[config.mk]
export PLATFORM = asap7
export DESIGN_NAME = ov5640_sccb_cfg
export DESIGN_NICKNAME = d
export VERILOG_FILES = /design/src/rtl/ov5640_sccb_cfg.sv
export SDC_FILE = /design/constraint.sdc
export NUM_CORES = 1
export LEC_CHECK = 0
export ABC_AREA = 1
export BUFFER_PORTS_ARGS = -buffer_cell BUFx2_ASAP7_75t_R
export CORE_ASPECT_RATIO = 0.6
export CORE_MARGIN = 1.2
export CORE_UTILIZATION = 35
export CORNER = BC
export CTS_CLUSTER_SIZE = 8
export DETAILED_ROUTE_END_ITERATION = 12
export GPL_TIMING_DRIVEN = 0
export PLACE_DENSITY = 0.56
export SLEW_MARGIN = 15
export SYNTH_ARGS = -nofsm -noshare
export SYNTH_HDL_FRONTEND = slang
export SYNTH_SLANG_ARGS = --single-unit
[constraint.sdc]
# times in ps, capacitances in fF
create_clock -name sclk -period 613 [get_ports sclk]
set_input_delay 153.25 -clock sclk [delete_from_list [all_inputs] [get_ports sclk]]
set_output_delay 153.25 -clock sclk [all_outputs]
set_load 5 [all_outputs]
[src/rtl/ov5640_sccb_cfg.sv]
// OV5640 SCCB register-table writer, started by the power-up sequencer.
// Define SCCB_ACK_CHK_EN for ACK checking, per-entry retries and cfg_err.
module ov5640_sccb_cfg #(
  parameter int          SCL_DIV   = 125,
  parameter logic [7:0]  DEV_ID    = 8'h78,
  parameter int          REG_NUM   = 250,
  parameter int          START_DLY = 50_000,
  parameter int          GAP_TICKS = 4
) (
  input  logic        sclk,
  input  logic        s_rst_n,
  input  logic        power_done,
  output logic [7:0]  cfg_index,
  input  logic [23:0] cfg_data,
  output logic        sio_c,
  output logic        sio_d_out,
  output logic        sio_d_oe,
  input  logic        sio_d_in,
`ifdef SCCB_ACK_CHK_EN
  output logic        cfg_err,
`endif
  output logic        cfg_busy,
  output logic        cfg_done
);

  localparam int DIV_W = (SCL_DIV > 1) ? $clog2(SCL_DIV) : 1;
  localparam int DLY_W = $clog2(START_DLY + 1);

  typedef enum logic [2:0] {
    IDLE, DLY, LOAD, START, BYTE, STOP, GAP, DONE
  } state_t;

  state_t             state_q, state_d;
  logic [DIV_W-1:0]   div_q, div_d;
  logic [DLY_W-1:0]   dly_q, dly_d;
  logic [7:0]         ph_q, ph_d;
  logic [3:0]         bit_q, bit_d;
  logic [1:0]         byte_q, byte_d;
  logic [31:0]        sh_q, sh_d;
  logic [7:0]         idx_q, idx_d;
  logic               c_q, c_d;
  logic               d_q, d_d;
  logic               oe_q, oe_d;
  logic               busy_q, busy_d;
  logic               done_q, done_d;
  logic               fin_q, fin_d;
  logic               run, tick, last;
`ifdef SCCB_ACK_CHK_EN
  logic               nack_q, nack_d;
  logic [3:0]         rty_q, rty_d;
  logic               err_q, err_d;
`else
  logic               unused_sio_d_in;
  assign unused_sio_d_in = sio_d_in;
`endif

  assign run  = (state_q == START) || (state_q == BYTE) ||
                (state_q == STOP)  || (state_q == GAP);
  assign tick = run && (div_q == DIV_W'(SCL_DIV - 1));
  assign last = (idx_q == 8'(REG_NUM - 1));

  // Next-state, quarter-tick bus sequencing and table walk.
  always_comb begin
    state_d = state_q;
    div_d   = '0;
    dly_d   = dly_q;
    ph_d    = ph_q;
    bit_d   = bit_q;
    byte_d  = byte_q;
    sh_d    = sh_q;
    idx_d   = idx_q;
    c_d     = c_q;
    d_d     = d_q;
    oe_d    = oe_q;
    busy_d  = busy_q;
    done_d  = done_q;
    fin_d   = fin_q;
`ifdef SCCB_ACK_CHK_EN
    nack_d  = nack_q;
    rty_d   = rty_q;
    err_d   = err_q;
`endif
    if (run && !tick) div_d = div_q + 1'b1;
    unique case (state_q)
      IDLE: begin
        if (power_done) begin
          state_d = DLY;
          dly_d   = '0;
        end
      end
      DLY: begin
        if (dly_q == DLY_W'(START_DLY - 1)) begin
          state_d = LOAD;
          dly_d   = '0;
        end else begin
          dly_d = dly_q + 1'b1;
        end
      end
      LOAD: begin
        sh_d    = {DEV_ID, cfg_data};
        state_d = START;
        ph_d    = '0;
        c_d     = 1'b1;
        d_d     = 1'b0;
        oe_d    = 1'b1;
        busy_d  = 1'b1;
`ifdef SCCB_ACK_CHK_EN
        nack_d  = 1'b0;
`endif
      end
      START: begin
        if (tick) begin
          if (ph_q == 8'd0) begin
            ph_d = 8'd1;
            c_d  = 1'b0;
          end else begin
            state_d = BYTE;
            ph_d    = '0;
            bit_d   = '0;
            byte_d  = '0;
            d_d     = sh_q[31];
          end
        end
      end
      BYTE: begin
        if (tick) begin
          unique case (ph_q[1:0])
            2'd0: begin
              c_d  = 1'b1;
              ph_d = 8'd1;
            end
            2'd1: ph_d = 8'd2;
            2'd2: begin
              c_d  = 1'b0;
              ph_d = 8'd3;
`ifdef SCCB_ACK_CHK_EN
              if (bit_q == 4'd8 && sio_d_in) nack_d = 1'b1;
`endif
            end
            2'd3: begin
              ph_d = '0;
              if (bit_q == 4'd8) begin
                oe_d = 1'b1;
                if (byte_q == 2'd3) begin
                  state_d = STOP;
                  d_d     = 1'b0;
                end else begin
                  byte_d = byte_q + 1'b1;
                  bit_d  = '0;
                  d_d    = sh_q[31];
                end
              end else begin
                bit_d = bit_q + 1'b1;
                sh_d  = sh_q << 1;
                if (bit_q == 4'd7) begin
                  d_d  = 1'b1;
                  oe_d = 1'b0;
                end else begin
                  d_d = sh_q[30];
                end
              end
            end
            default: ph_d = '0;
          endcase
        end
      end
      STOP: begin
        if (tick) begin
          if (ph_q == 8'd0) begin
            c_d  = 1'b1;
            ph_d = 8'd1;
          end else if (ph_q == 8'd1) begin
            d_d  = 1'b1;
            ph_d = 8'd2;
          end else begin
            state_d = GAP;
            ph_d    = '0;
            fin_d   = last;
            if (!last) idx_d = idx_q + 1'b1;
`ifdef SCCB_ACK_CHK_EN
            if (nack_q && rty_q != 4'd7) begin
              rty_d = rty_q + 1'b1;
              fin_d = 1'b0;
              idx_d = idx_q;
            end else begin
              rty_d = '0;
              if (nack_q) err_d = 1'b1;
            end
`endif
          end
        end
      end
      GAP: begin
        if (tick) begin
          if (ph_q == 8'(GAP_TICKS - 1)) begin
            ph_d = '0;
            if (fin_q) begin
              state_d = DONE;
              busy_d  = 1'b0;
              done_d  = 1'b1;
            end else begin
              state_d = LOAD;
            end
          end else begin
            ph_d = ph_q + 1'b1;
          end
        end
      end
      DONE: state_d = DONE;
      default: state_d = IDLE;
    endcase
  end

  // State, counters and registered bus outputs.
  always_ff @(posedge sclk or negedge s_rst_n) begin
    if (!s_rst_n) begin
      state_q <= IDLE;
      div_q   <= '0;
      dly_q   <= '0;
      ph_q    <= '0;
      bit_q   <= '0;
      byte_q  <= '0;
      sh_q    <= '0;
      idx_q   <= '0;
      c_q     <= 1'b1;
      d_q     <= 1'b1;
      oe_q    <= 1'b1;
      busy_q  <= 1'b0;
      done_q  <= 1'b0;
      fin_q   <= 1'b0;
`ifdef SCCB_ACK_CHK_EN
      nack_q  <= 1'b0;
      rty_q   <= '0;
      err_q   <= 1'b0;
`endif
    end else begin
      state_q <= state_d;
      div_q   <= div_d;
      dly_q   <= dly_d;
      ph_q    <= ph_d;
      bit_q   <= bit_d;
      byte_q  <= byte_d;
      sh_q    <= sh_d;
      idx_q   <= idx_d;
      c_q     <= c_d;
      d_q     <= d_d;
      oe_q    <= oe_d;
      busy_q  <= busy_d;
      done_q  <= done_d;
      fin_q   <= fin_d;
`ifdef SCCB_ACK_CHK_EN
      nack_q  <= nack_d;
      rty_q   <= rty_d;
      err_q   <= err_d;
`endif
    end
  end

  assign cfg_index = idx_q;
  assign sio_c     = c_q;
  assign sio_d_out = d_q;
  assign sio_d_oe  = oe_q;
  assign cfg_busy  = busy_q;
  assign cfg_done  = done_q;
`ifdef SCCB_ACK_CHK_EN
  assign cfg_err   = err_q;
`endif

endmodule

== Word-level counts from Yosys, hierarchy flattened ==
Index checks and enable logic that the tools add are counted.
W data, S select, Z words.
Word-level totals
  flip-flop bits (word level): 86
  output and inout bits: 13
  word-level logic and storage cells: 165
Cells by class
  reduce and logical (&&, ||, !) cells: 28
  multiplexer cells: 74
  $add $sub $neg: 6
  equal/unequal tests: 40
  bitwise logic cells: 3
Operators with widths (number)
  $mux W32: 3
  $pmux W32 S2: 1
  $mux W3: 14
  $mux W8: 5
  $pmux W8 S5: 1
  $mux W16: 2
  $pmux W16 S2: 1
  $pmux W8 S4: 1
  $mux W4: 6
  $ne A2 B2 Y1 const B: 12
  $pmux W3 S8: 1
  $mux W1: 23
  $reduce_and A4 Y1: 5
  $add A16 B1 Y16 const B: 1
  $add A8 B1 Y8 const B: 2
  $eq A16 B16 Y1 const B: 1
  $mux W2: 8
  $ne A2 B1 Y1 const B: 7
  $reduce_and A7 Y1: 2
  $reduce_and A13 Y1: 1
  $eq A3 B3 Y1 const B: 4
  $reduce_and A5 Y1: 2
  $eq A8 B1 Y1 const B: 1
  $eq A8 B2 Y1 const B: 1
  other kinds (31): 46

== Longest topological paths before layout ==
Gate-level depths: netlist of the first run.
  depth in word-level cells: 8
  depth in mapped cells: 11

== Worst setup path after synthesis of the first run ==
OpenSTA, ideal clock, no wires.
  kind: input-to-reg
  start point: in power_done
  end point: reg dly_q[10]
  arrival: 266.5 ps
  data required time: 598.1 ps
  cell stages on the path: 6
  slack: 331.6 ps
  buffers on the path: 0
  path through: NOR2x1 NOR2x1 INVx1 OR2x2 OAI21x1 AND3x1
Between the ends
  word-level cells in the longest chain between the ends: 2
Ends and longest elaborated chain
  start: declaration: line 12  | input logic power_done,
  $ne A2 B2 Y1 (no source line)
  $reduce_and A2 Y1 (no source line)
  end signal: assignment: line 239  | dly_q <= dly_d;
  end: declaration: line 35  | logic [DLY_W-1:0] dly_q, dly_d;
Every way passes these cells.
A chain may end at the register's enable or synchronous reset.

== Final worst setup path of the first run ==
  start point: reg idx_q[6] (netlist: cfg_index[6])
  end point: out cfg_index[6]
RTL lines
  start: declaration: line 40  | logic [7:0] idx_q, idx_d;
  start signal: assignment: line 244  | idx_q <= idx_d;
  end: declaration: line 13  | output logic [7:0] cfg_index,
No word-level cell between the ends.

==> results.ini, run 1 <==
[outcome]
outcome = completed

[worst_setup_path]
required_ps = 460
critPathLaunchType = register
crit_path_max_incr_delay_ps = 56
crit_type = reg2out
r2r_start = ph_q[0]
critPathArrivalTime_ps = 146
rrSetupSlack_ps = 373
slowest_stage = DFFASRHQNx1
critPathCaptureType = output pin
ff2ff_path_depth = 9
path_cells = INVx1, BUFx2
cp_max_fo = 4
rr_endpoint = sh_q[4]

[drt]
vias = 5320
drcViolationCount = 0
m4_length_um = 87
via_per_inst = 6.50
post_drt_wl_per_cell_um = 1.78
antenna_left = 0
drt-total-wl_um = 1460
first_iter_violations = 144
m3_wirelength_um = 620
drtPass1Iterations = 3
m2_length_um = 690

[timing]
min_period_over_period_pct = 48.9
tns_ps = 0
clock_skew_ps = 3.75
tightest_slew_ps = 112
slew_headroom_pct = 64.9
setup_viol = 0
slew_viol_final = 0
finalCriticalPeriod_ps = 300
rsz0062_at_grt = false
fmax_mhz = 3340
hold_viol = 0

[floorplan]
die-width_um = 21.9
start_util_pct = 36.3
fp.dieArea_um2 = 310
rows = 42
num_io_pins = 41
die_y_um = 14.1
core_um2 = 220

[final_layout]
fin_nets = 758
antenna_cells = 0
final_cells = 818
layout_commonest_cell = NOR2x1
multi_input_area_um2 = 41.8
layout-drive-gt1-share_pct = 19.1
syn2layout_area_growth_pct = 13.8
final_cell_mix = NOR2x1 (106), DFFASRHQNx1 (86), TIEHIx1 (86), NAND2x1 (79), INVx1 (73)
seqCellArea_um2 = 32.6
nFillCells = 1076

[power_and_ir_drop]
leakage_nw = 44.0
power_mw = 0.873
cellPowerDensity_nw_per_um2 = 9570
irDropWorstVdd_mv = 2.99

[logic_synthesis]
avgSynthCellArea_um2 = 0.135
yosysWarningCount = 1
yosysUniqueCellTypes = 38
ys_ff_latch = 86
yosysSeqAreaShare_pct = 40.7
synth_cells = 593
netlist_area_um2 = 80.1

[cts]
ctsResizeCount = 0
clk_pin_slew_ps = 21
numCtsBuffers = 9
cts_sinks = 86
cts_setup_buffers = 0
cts_tree = built
root_buffer = BUFx4
clock_path_buffers = 2
htree_levels = 3
cts_hold_repair.buffers = 0
clk_latency_ps = 50

[min_path]
min_path_type = reg2reg
worstHoldEndpoint = cfg_busy
hold_depth = 1
hp-start = cfg_busy

[placement]
routabilityCongestion = 0.539
dp_cells = 803
place_hpwl_um = 1130
port_buffers = 39

[global_routing]
first_global_vias = 4868
overflow = 0
grt_util_all_layers_pct = 5.97
grt_pass1_wl_um = 2400
grt_max_degree = 34

[flow_run]
drv_cap = 0

==> cell families (layout without fill, tap and decap cells) <==
kind of cell	Yosys count	after routing	synth area share, %
flops	86	86	40.7
other cells	1	86	0.0546
xor+xnor	15	15	3.00
simple gates	248	248	30.2
buf+inv	97	153	7.08
compound gates	146	146	19.0
==> power by group <==
| part | internal [mW] | switching (mW) | leakage, nW |
|---|---|---|---|
| registers | 0.230 | 0.0450 | 9.18 |
| logic | 0.179 | 0.300 | 33.8 |
| clock network | 0.0424 | 0.0767 | 1.05 |
==> final cells by class <==
class                   count  share of cell area [%]
plain buffers              16                    1.95
clock buffers              10                    1.09
clock inverters             5                   0.480
inverters                  81                    4.27
multi-input cells         409                    45.8
flip-flops and latches     86                    35.8
well taps                  84                    2.69
tie cells                  86                    4.13
repair buffers             41                    3.82
==> routing by layer <==
| layer | global-route usage (%) | share of wire [%] |
|---|---|---|
| M2 | 15.6 | 47 |
| M5 | 1.93 | 4.2 |
| M4 | 1.90 | 6.0 |
| M6 | 0 | 0 |
| M7 | 0 | 0 |
| M3 | 10.0 | 42 |
==> stage by stage <==
step	instance area (µm²)	worst slack (ps)	hold WS (ps)	utilization, %
after floorplan	83.8	332	37.0	-
after global placement	89.1	293	38.8	40.4
after detailed placement	89.7	297	38.7	40.7
after CTS	91.2	311	38.8	41.4
after global routing	91.2	307	40.1	41.4
final	91.2	313	38.3	41.4
==> worst max-delay path by stage <==
stage | start | to | slack [ps]
final | cfg_index[6] | cfg_index[6] | 313
after CTS | cfg_index[6] | cfg_index[6] | 311
after floorplan | power_done | dly_q[10] | 332
after global placement | s_rst_n | sio_d_out | 293
after detailed placement | power_done | dly_q[10] | 297
after global routing | cfg_index[6] | cfg_index[6] | 307
==> synthesized netlist by cell type <==
cell | n | area share, %
BUFx12f | 1 | 0.33
AND4x1 | 2 | 0.25
INVx5 | 3 | 0.38
OA21x2 | 6 | 0.76
OA211x2 | 2 | 0.29
INVx1 | 73 | 4.0
OR4x1 | 3 | 0.38
XOR2x2 | 15 | 3.0
NOR3x1 | 4 | 0.80
AOI21x1 | 13 | 1.9
BUFx6f | 5 | 0.91
NOR2x2 | 5 | 0.91
AO32x1 | 5 | 0.73
AND2x2 | 9 | 0.98
AO21x2 | 10 | 1.3
NAND3x1 | 12 | 2.4
BUFx3 | 1 | 0.11
NOR3x2 | 1 | 0.36
NAND2x2 | 8 | 1.5
AOI211x1 | 1 | 0.22
BUFx2 | 8 | 0.73
INVx3 | 1 | 0.091
AOI22x1 | 4 | 0.73
OAI21x1 | 33 | 4.8
DFFASRHQNx1 | 86 | 41
OR2x2 | 2 | 0.22
AO22x1 | 5 | 0.82
NAND3x2 | 1 | 0.36
BUFx4f | 1 | 0.15
INVx2 | 3 | 0.22
NOR2x1 | 106 | 12
OAI22x1 | 2 | 0.36
NAND2x1 | 79 | 8.6
TIEHIx1 | 1 | 0.055
AND2x4 | 1 | 0.18
AO21x1 | 65 | 7.1
INVx8 | 1 | 0.18
AND3x1 | 15 | 1.6
==> critical path: cells and delay by family, from the launching register on <==
family	cells	cell delay (ps)
flip-flops	1	56
buffers and inverters	2	40
==> registers in the layout (all words and copies together), names as in the netlist <==
signal     flops
bit_q          4
cfg_busy       1
ph_q           8
fin_q          1
cfg_index      8
sio_d_out      1
sh_q          32
div_q          7
state_q        3
cfg_done       1
sio_d_oe       1
sio_c          1
dly_q         16
byte_q         2
Power figures use the tool's default switching activity.
==> run 2: changes to the inputs <==
--- a/config.mk
+++ b/config.mk
@@ -14,7 +14,7 @@
 export CTS_CLUSTER_SIZE = 8
 export DETAILED_ROUTE_END_ITERATION = 12
 export GPL_TIMING_DRIVEN = 0
-export PLACE_DENSITY = 0.56
+export PLACE_DENSITY = 0.58
 export SLEW_MARGIN = 15
 export SYNTH_ARGS = -nofsm -noshare
 export SYNTH_HDL_FRONTEND = slang
==> constraint.sdc (replaced) <==
# times in ps, capacitances in fF
create_clock -name sclk -period 274 [get_ports sclk]
set_input_delay 68.5 -clock sclk [delete_from_list [all_inputs] [get_ports sclk]]
set_output_delay 68.5 -clock sclk [all_outputs]
set_load 5 [all_outputs]
==> run 2 against run 1 <==
Effect of this change:
- clock skew up 0.26 ps
- wire length fell by 0.48%
- worst hold slack worse by 11 ps
- sequential share of layout area fell by 0.42 points
- count of clock-buffer cells in the layout is 1 lower
- final cell count up 0.12%
- largest cell class unchanged
==> results.ini, run 2 (synthesis results as in run 1) <==
[worst_setup_path]
cp_max_fo = 10
critPathArrivalTime_ps = 279
critPathCaptureType = register
critPathLaunchType = register
required_ps = 313
crit_type = reg2reg

[final_layout]
final_cell_mix = NOR2x1 (106), DFFASRHQNx1 (86), TIEHIx1 (86), NAND2x1 (79), INVx1 (73)
antenna_cells = 0
layout_commonest_cell = NOR2x1
largest_register_ffs = 32
reg_top3 = sh_q x32, dly_q x16
nFillCells = 1093
fin_nets = 758
seqCellArea_um2 = 32.6
syn2layout_area_growth_pct = 15.2
top_register = sh_q
multi_input_area_um2 = 41.8
layout-drive-gt1-share_pct = 19.2

[floorplan]
fp.dieArea_um2 = 310
rows = 42
die_y_um = 14.1
num_io_pins = 41
core_um2 = 220
start_util_pct = 36.3
die-width_um = 21.9

[timing]
min_period_over_period_pct = 87.9
tightest_slew_ps = 97.4
clock_skew_ps = 4.02
setup_viol = 0
slew_viol_final = 0
hold_viol = 0
finalCriticalPeriod_ps = 241
slew_headroom_pct = 69.6
rsz0062_at_grt = false
fmax_mhz = 4150
postLayoutSetupSlackWorst_ps = 33.2
tns_ps = 0

[drt]
antenna_left = 0
drtPass1Iterations = 5
drt-total-wl_um = 1450
first_iter_violations = 106
vias = 5284
post_drt_wl_per_cell_um = 1.77
via_per_inst = 6.45
drcViolationCount = 0

[power_and_ir_drop]
leakage_nw = 44.2
cellPowerDensity_nw_per_um2 = 21600
irDropWorstVdd_mv = 7.31

[cts]
ctsResizeCount = 0
cts_hold_repair.buffers = 0
numCtsBuffers = 9
cts_tree = built
clk_latency_ps = 52
clock_path_buffers = 2
root_buffer = BUFx4
htree_levels = 3
cts_sinks = 86
clk_pin_slew_ps = 23
cts_setup_buffers = 0

[placement]
port_buffers = 39
routabilityCongestion = 0.561
place_hpwl_um = 1100
place_ws_ps = 38.5

[outcome]
outcome = completed

[global_routing]
grt_util_all_layers_pct = 5.97
grt_max_degree = 34
grt_pass1_wl_um = 2410
overflow = 0
first_global_vias = 5035

[flow_run]
drv_cap = 0

[min_path]
min_path_type = in2async

run 2: worst max-delay path: stages (launching register included):
cell         delay (ps)
DFFASRHQNx1          63
NOR2x2               26
INVx1                24
NOR2x1               15
AOI21x1              18
AOI21x1              13
BUFx6f               21
BUFx12f              19
NOR2x1                8
AO21x2               13
run 2: through the flow:
| stage | hold slack (ps) | power (mW) | std cells | utilization (%) | cell area, µm² |
|---|---|---|---|---|---|
| after floorplan | 37.0 | 1.57 | 678 | - | 83.8 |
| after global placement | 38.8 | 1.69 | 801 | 40.4 | 89.1 |
| after detailed placement | 39.0 | 1.70 | 803 | 40.7 | 89.7 |
| after CTS | 26.0 | 2.00 | 819 | 41.9 | 92.3 |
| after global routing | 24.3 | 2.07 | 819 | 41.9 | 92.3 |
| final | 27.1 | 1.99 | 819 | 41.9 | 92.3 |
run 2: where the power goes:
group / switching, mW / total, mW / internal (mW)
Sequential: 0.0999 / 0.614 / 0.514
Clock: 0.199 / 0.302 / 0.102
Combinational: 0.673 / 1.07 / 0.401
run 2: area by class of cell:
| class | instances | area share (%) |
|---|---|---|
| multi-input cells | 409 | 45.3 |
| flip-flops and latches | 86 | 35.3 |
| inverters | 81 | 4.22 |
| tie cells | 86 | 4.08 |
| repair buffers | 41 | 3.78 |
| well taps | 84 | 2.65 |
| plain buffers | 16 | 1.93 |
| clock inverters | 7 | 1.74 |
| clock buffers | 9 | 0.996 |
run 2: final timing paths:
path / from / slack [ps] / endpoint / depth (start not counted)
min in group sclk: cfg_data[0] / 28 / sh_q[0] / 2
hold / removal: s_rst_n / 27 / sh_q[6] / 1
setup / recovery: ph_q[0] / 33 / sh_q[13] / 9
setup reg to reg: ph_q[0] / 33 / sh_q[13] / 9
max in group asynchronous: s_rst_n / 159 / sio_c / 2
hold reg to reg: cfg_busy / 38 / cfg_busy / 1
run 2: per-layer routing:
layer / track usage (%) / wire length [µm] / up-vias
M7: 0 / 0 / -
M6: 0 / 0 / 0
M5: 1.99 / 62 / 0
M4: 1.82 / 98 / 50
M3: 10.6 / 632 / 211
M2: 14.9 / 660 / 2940
M1: - / - / 2083
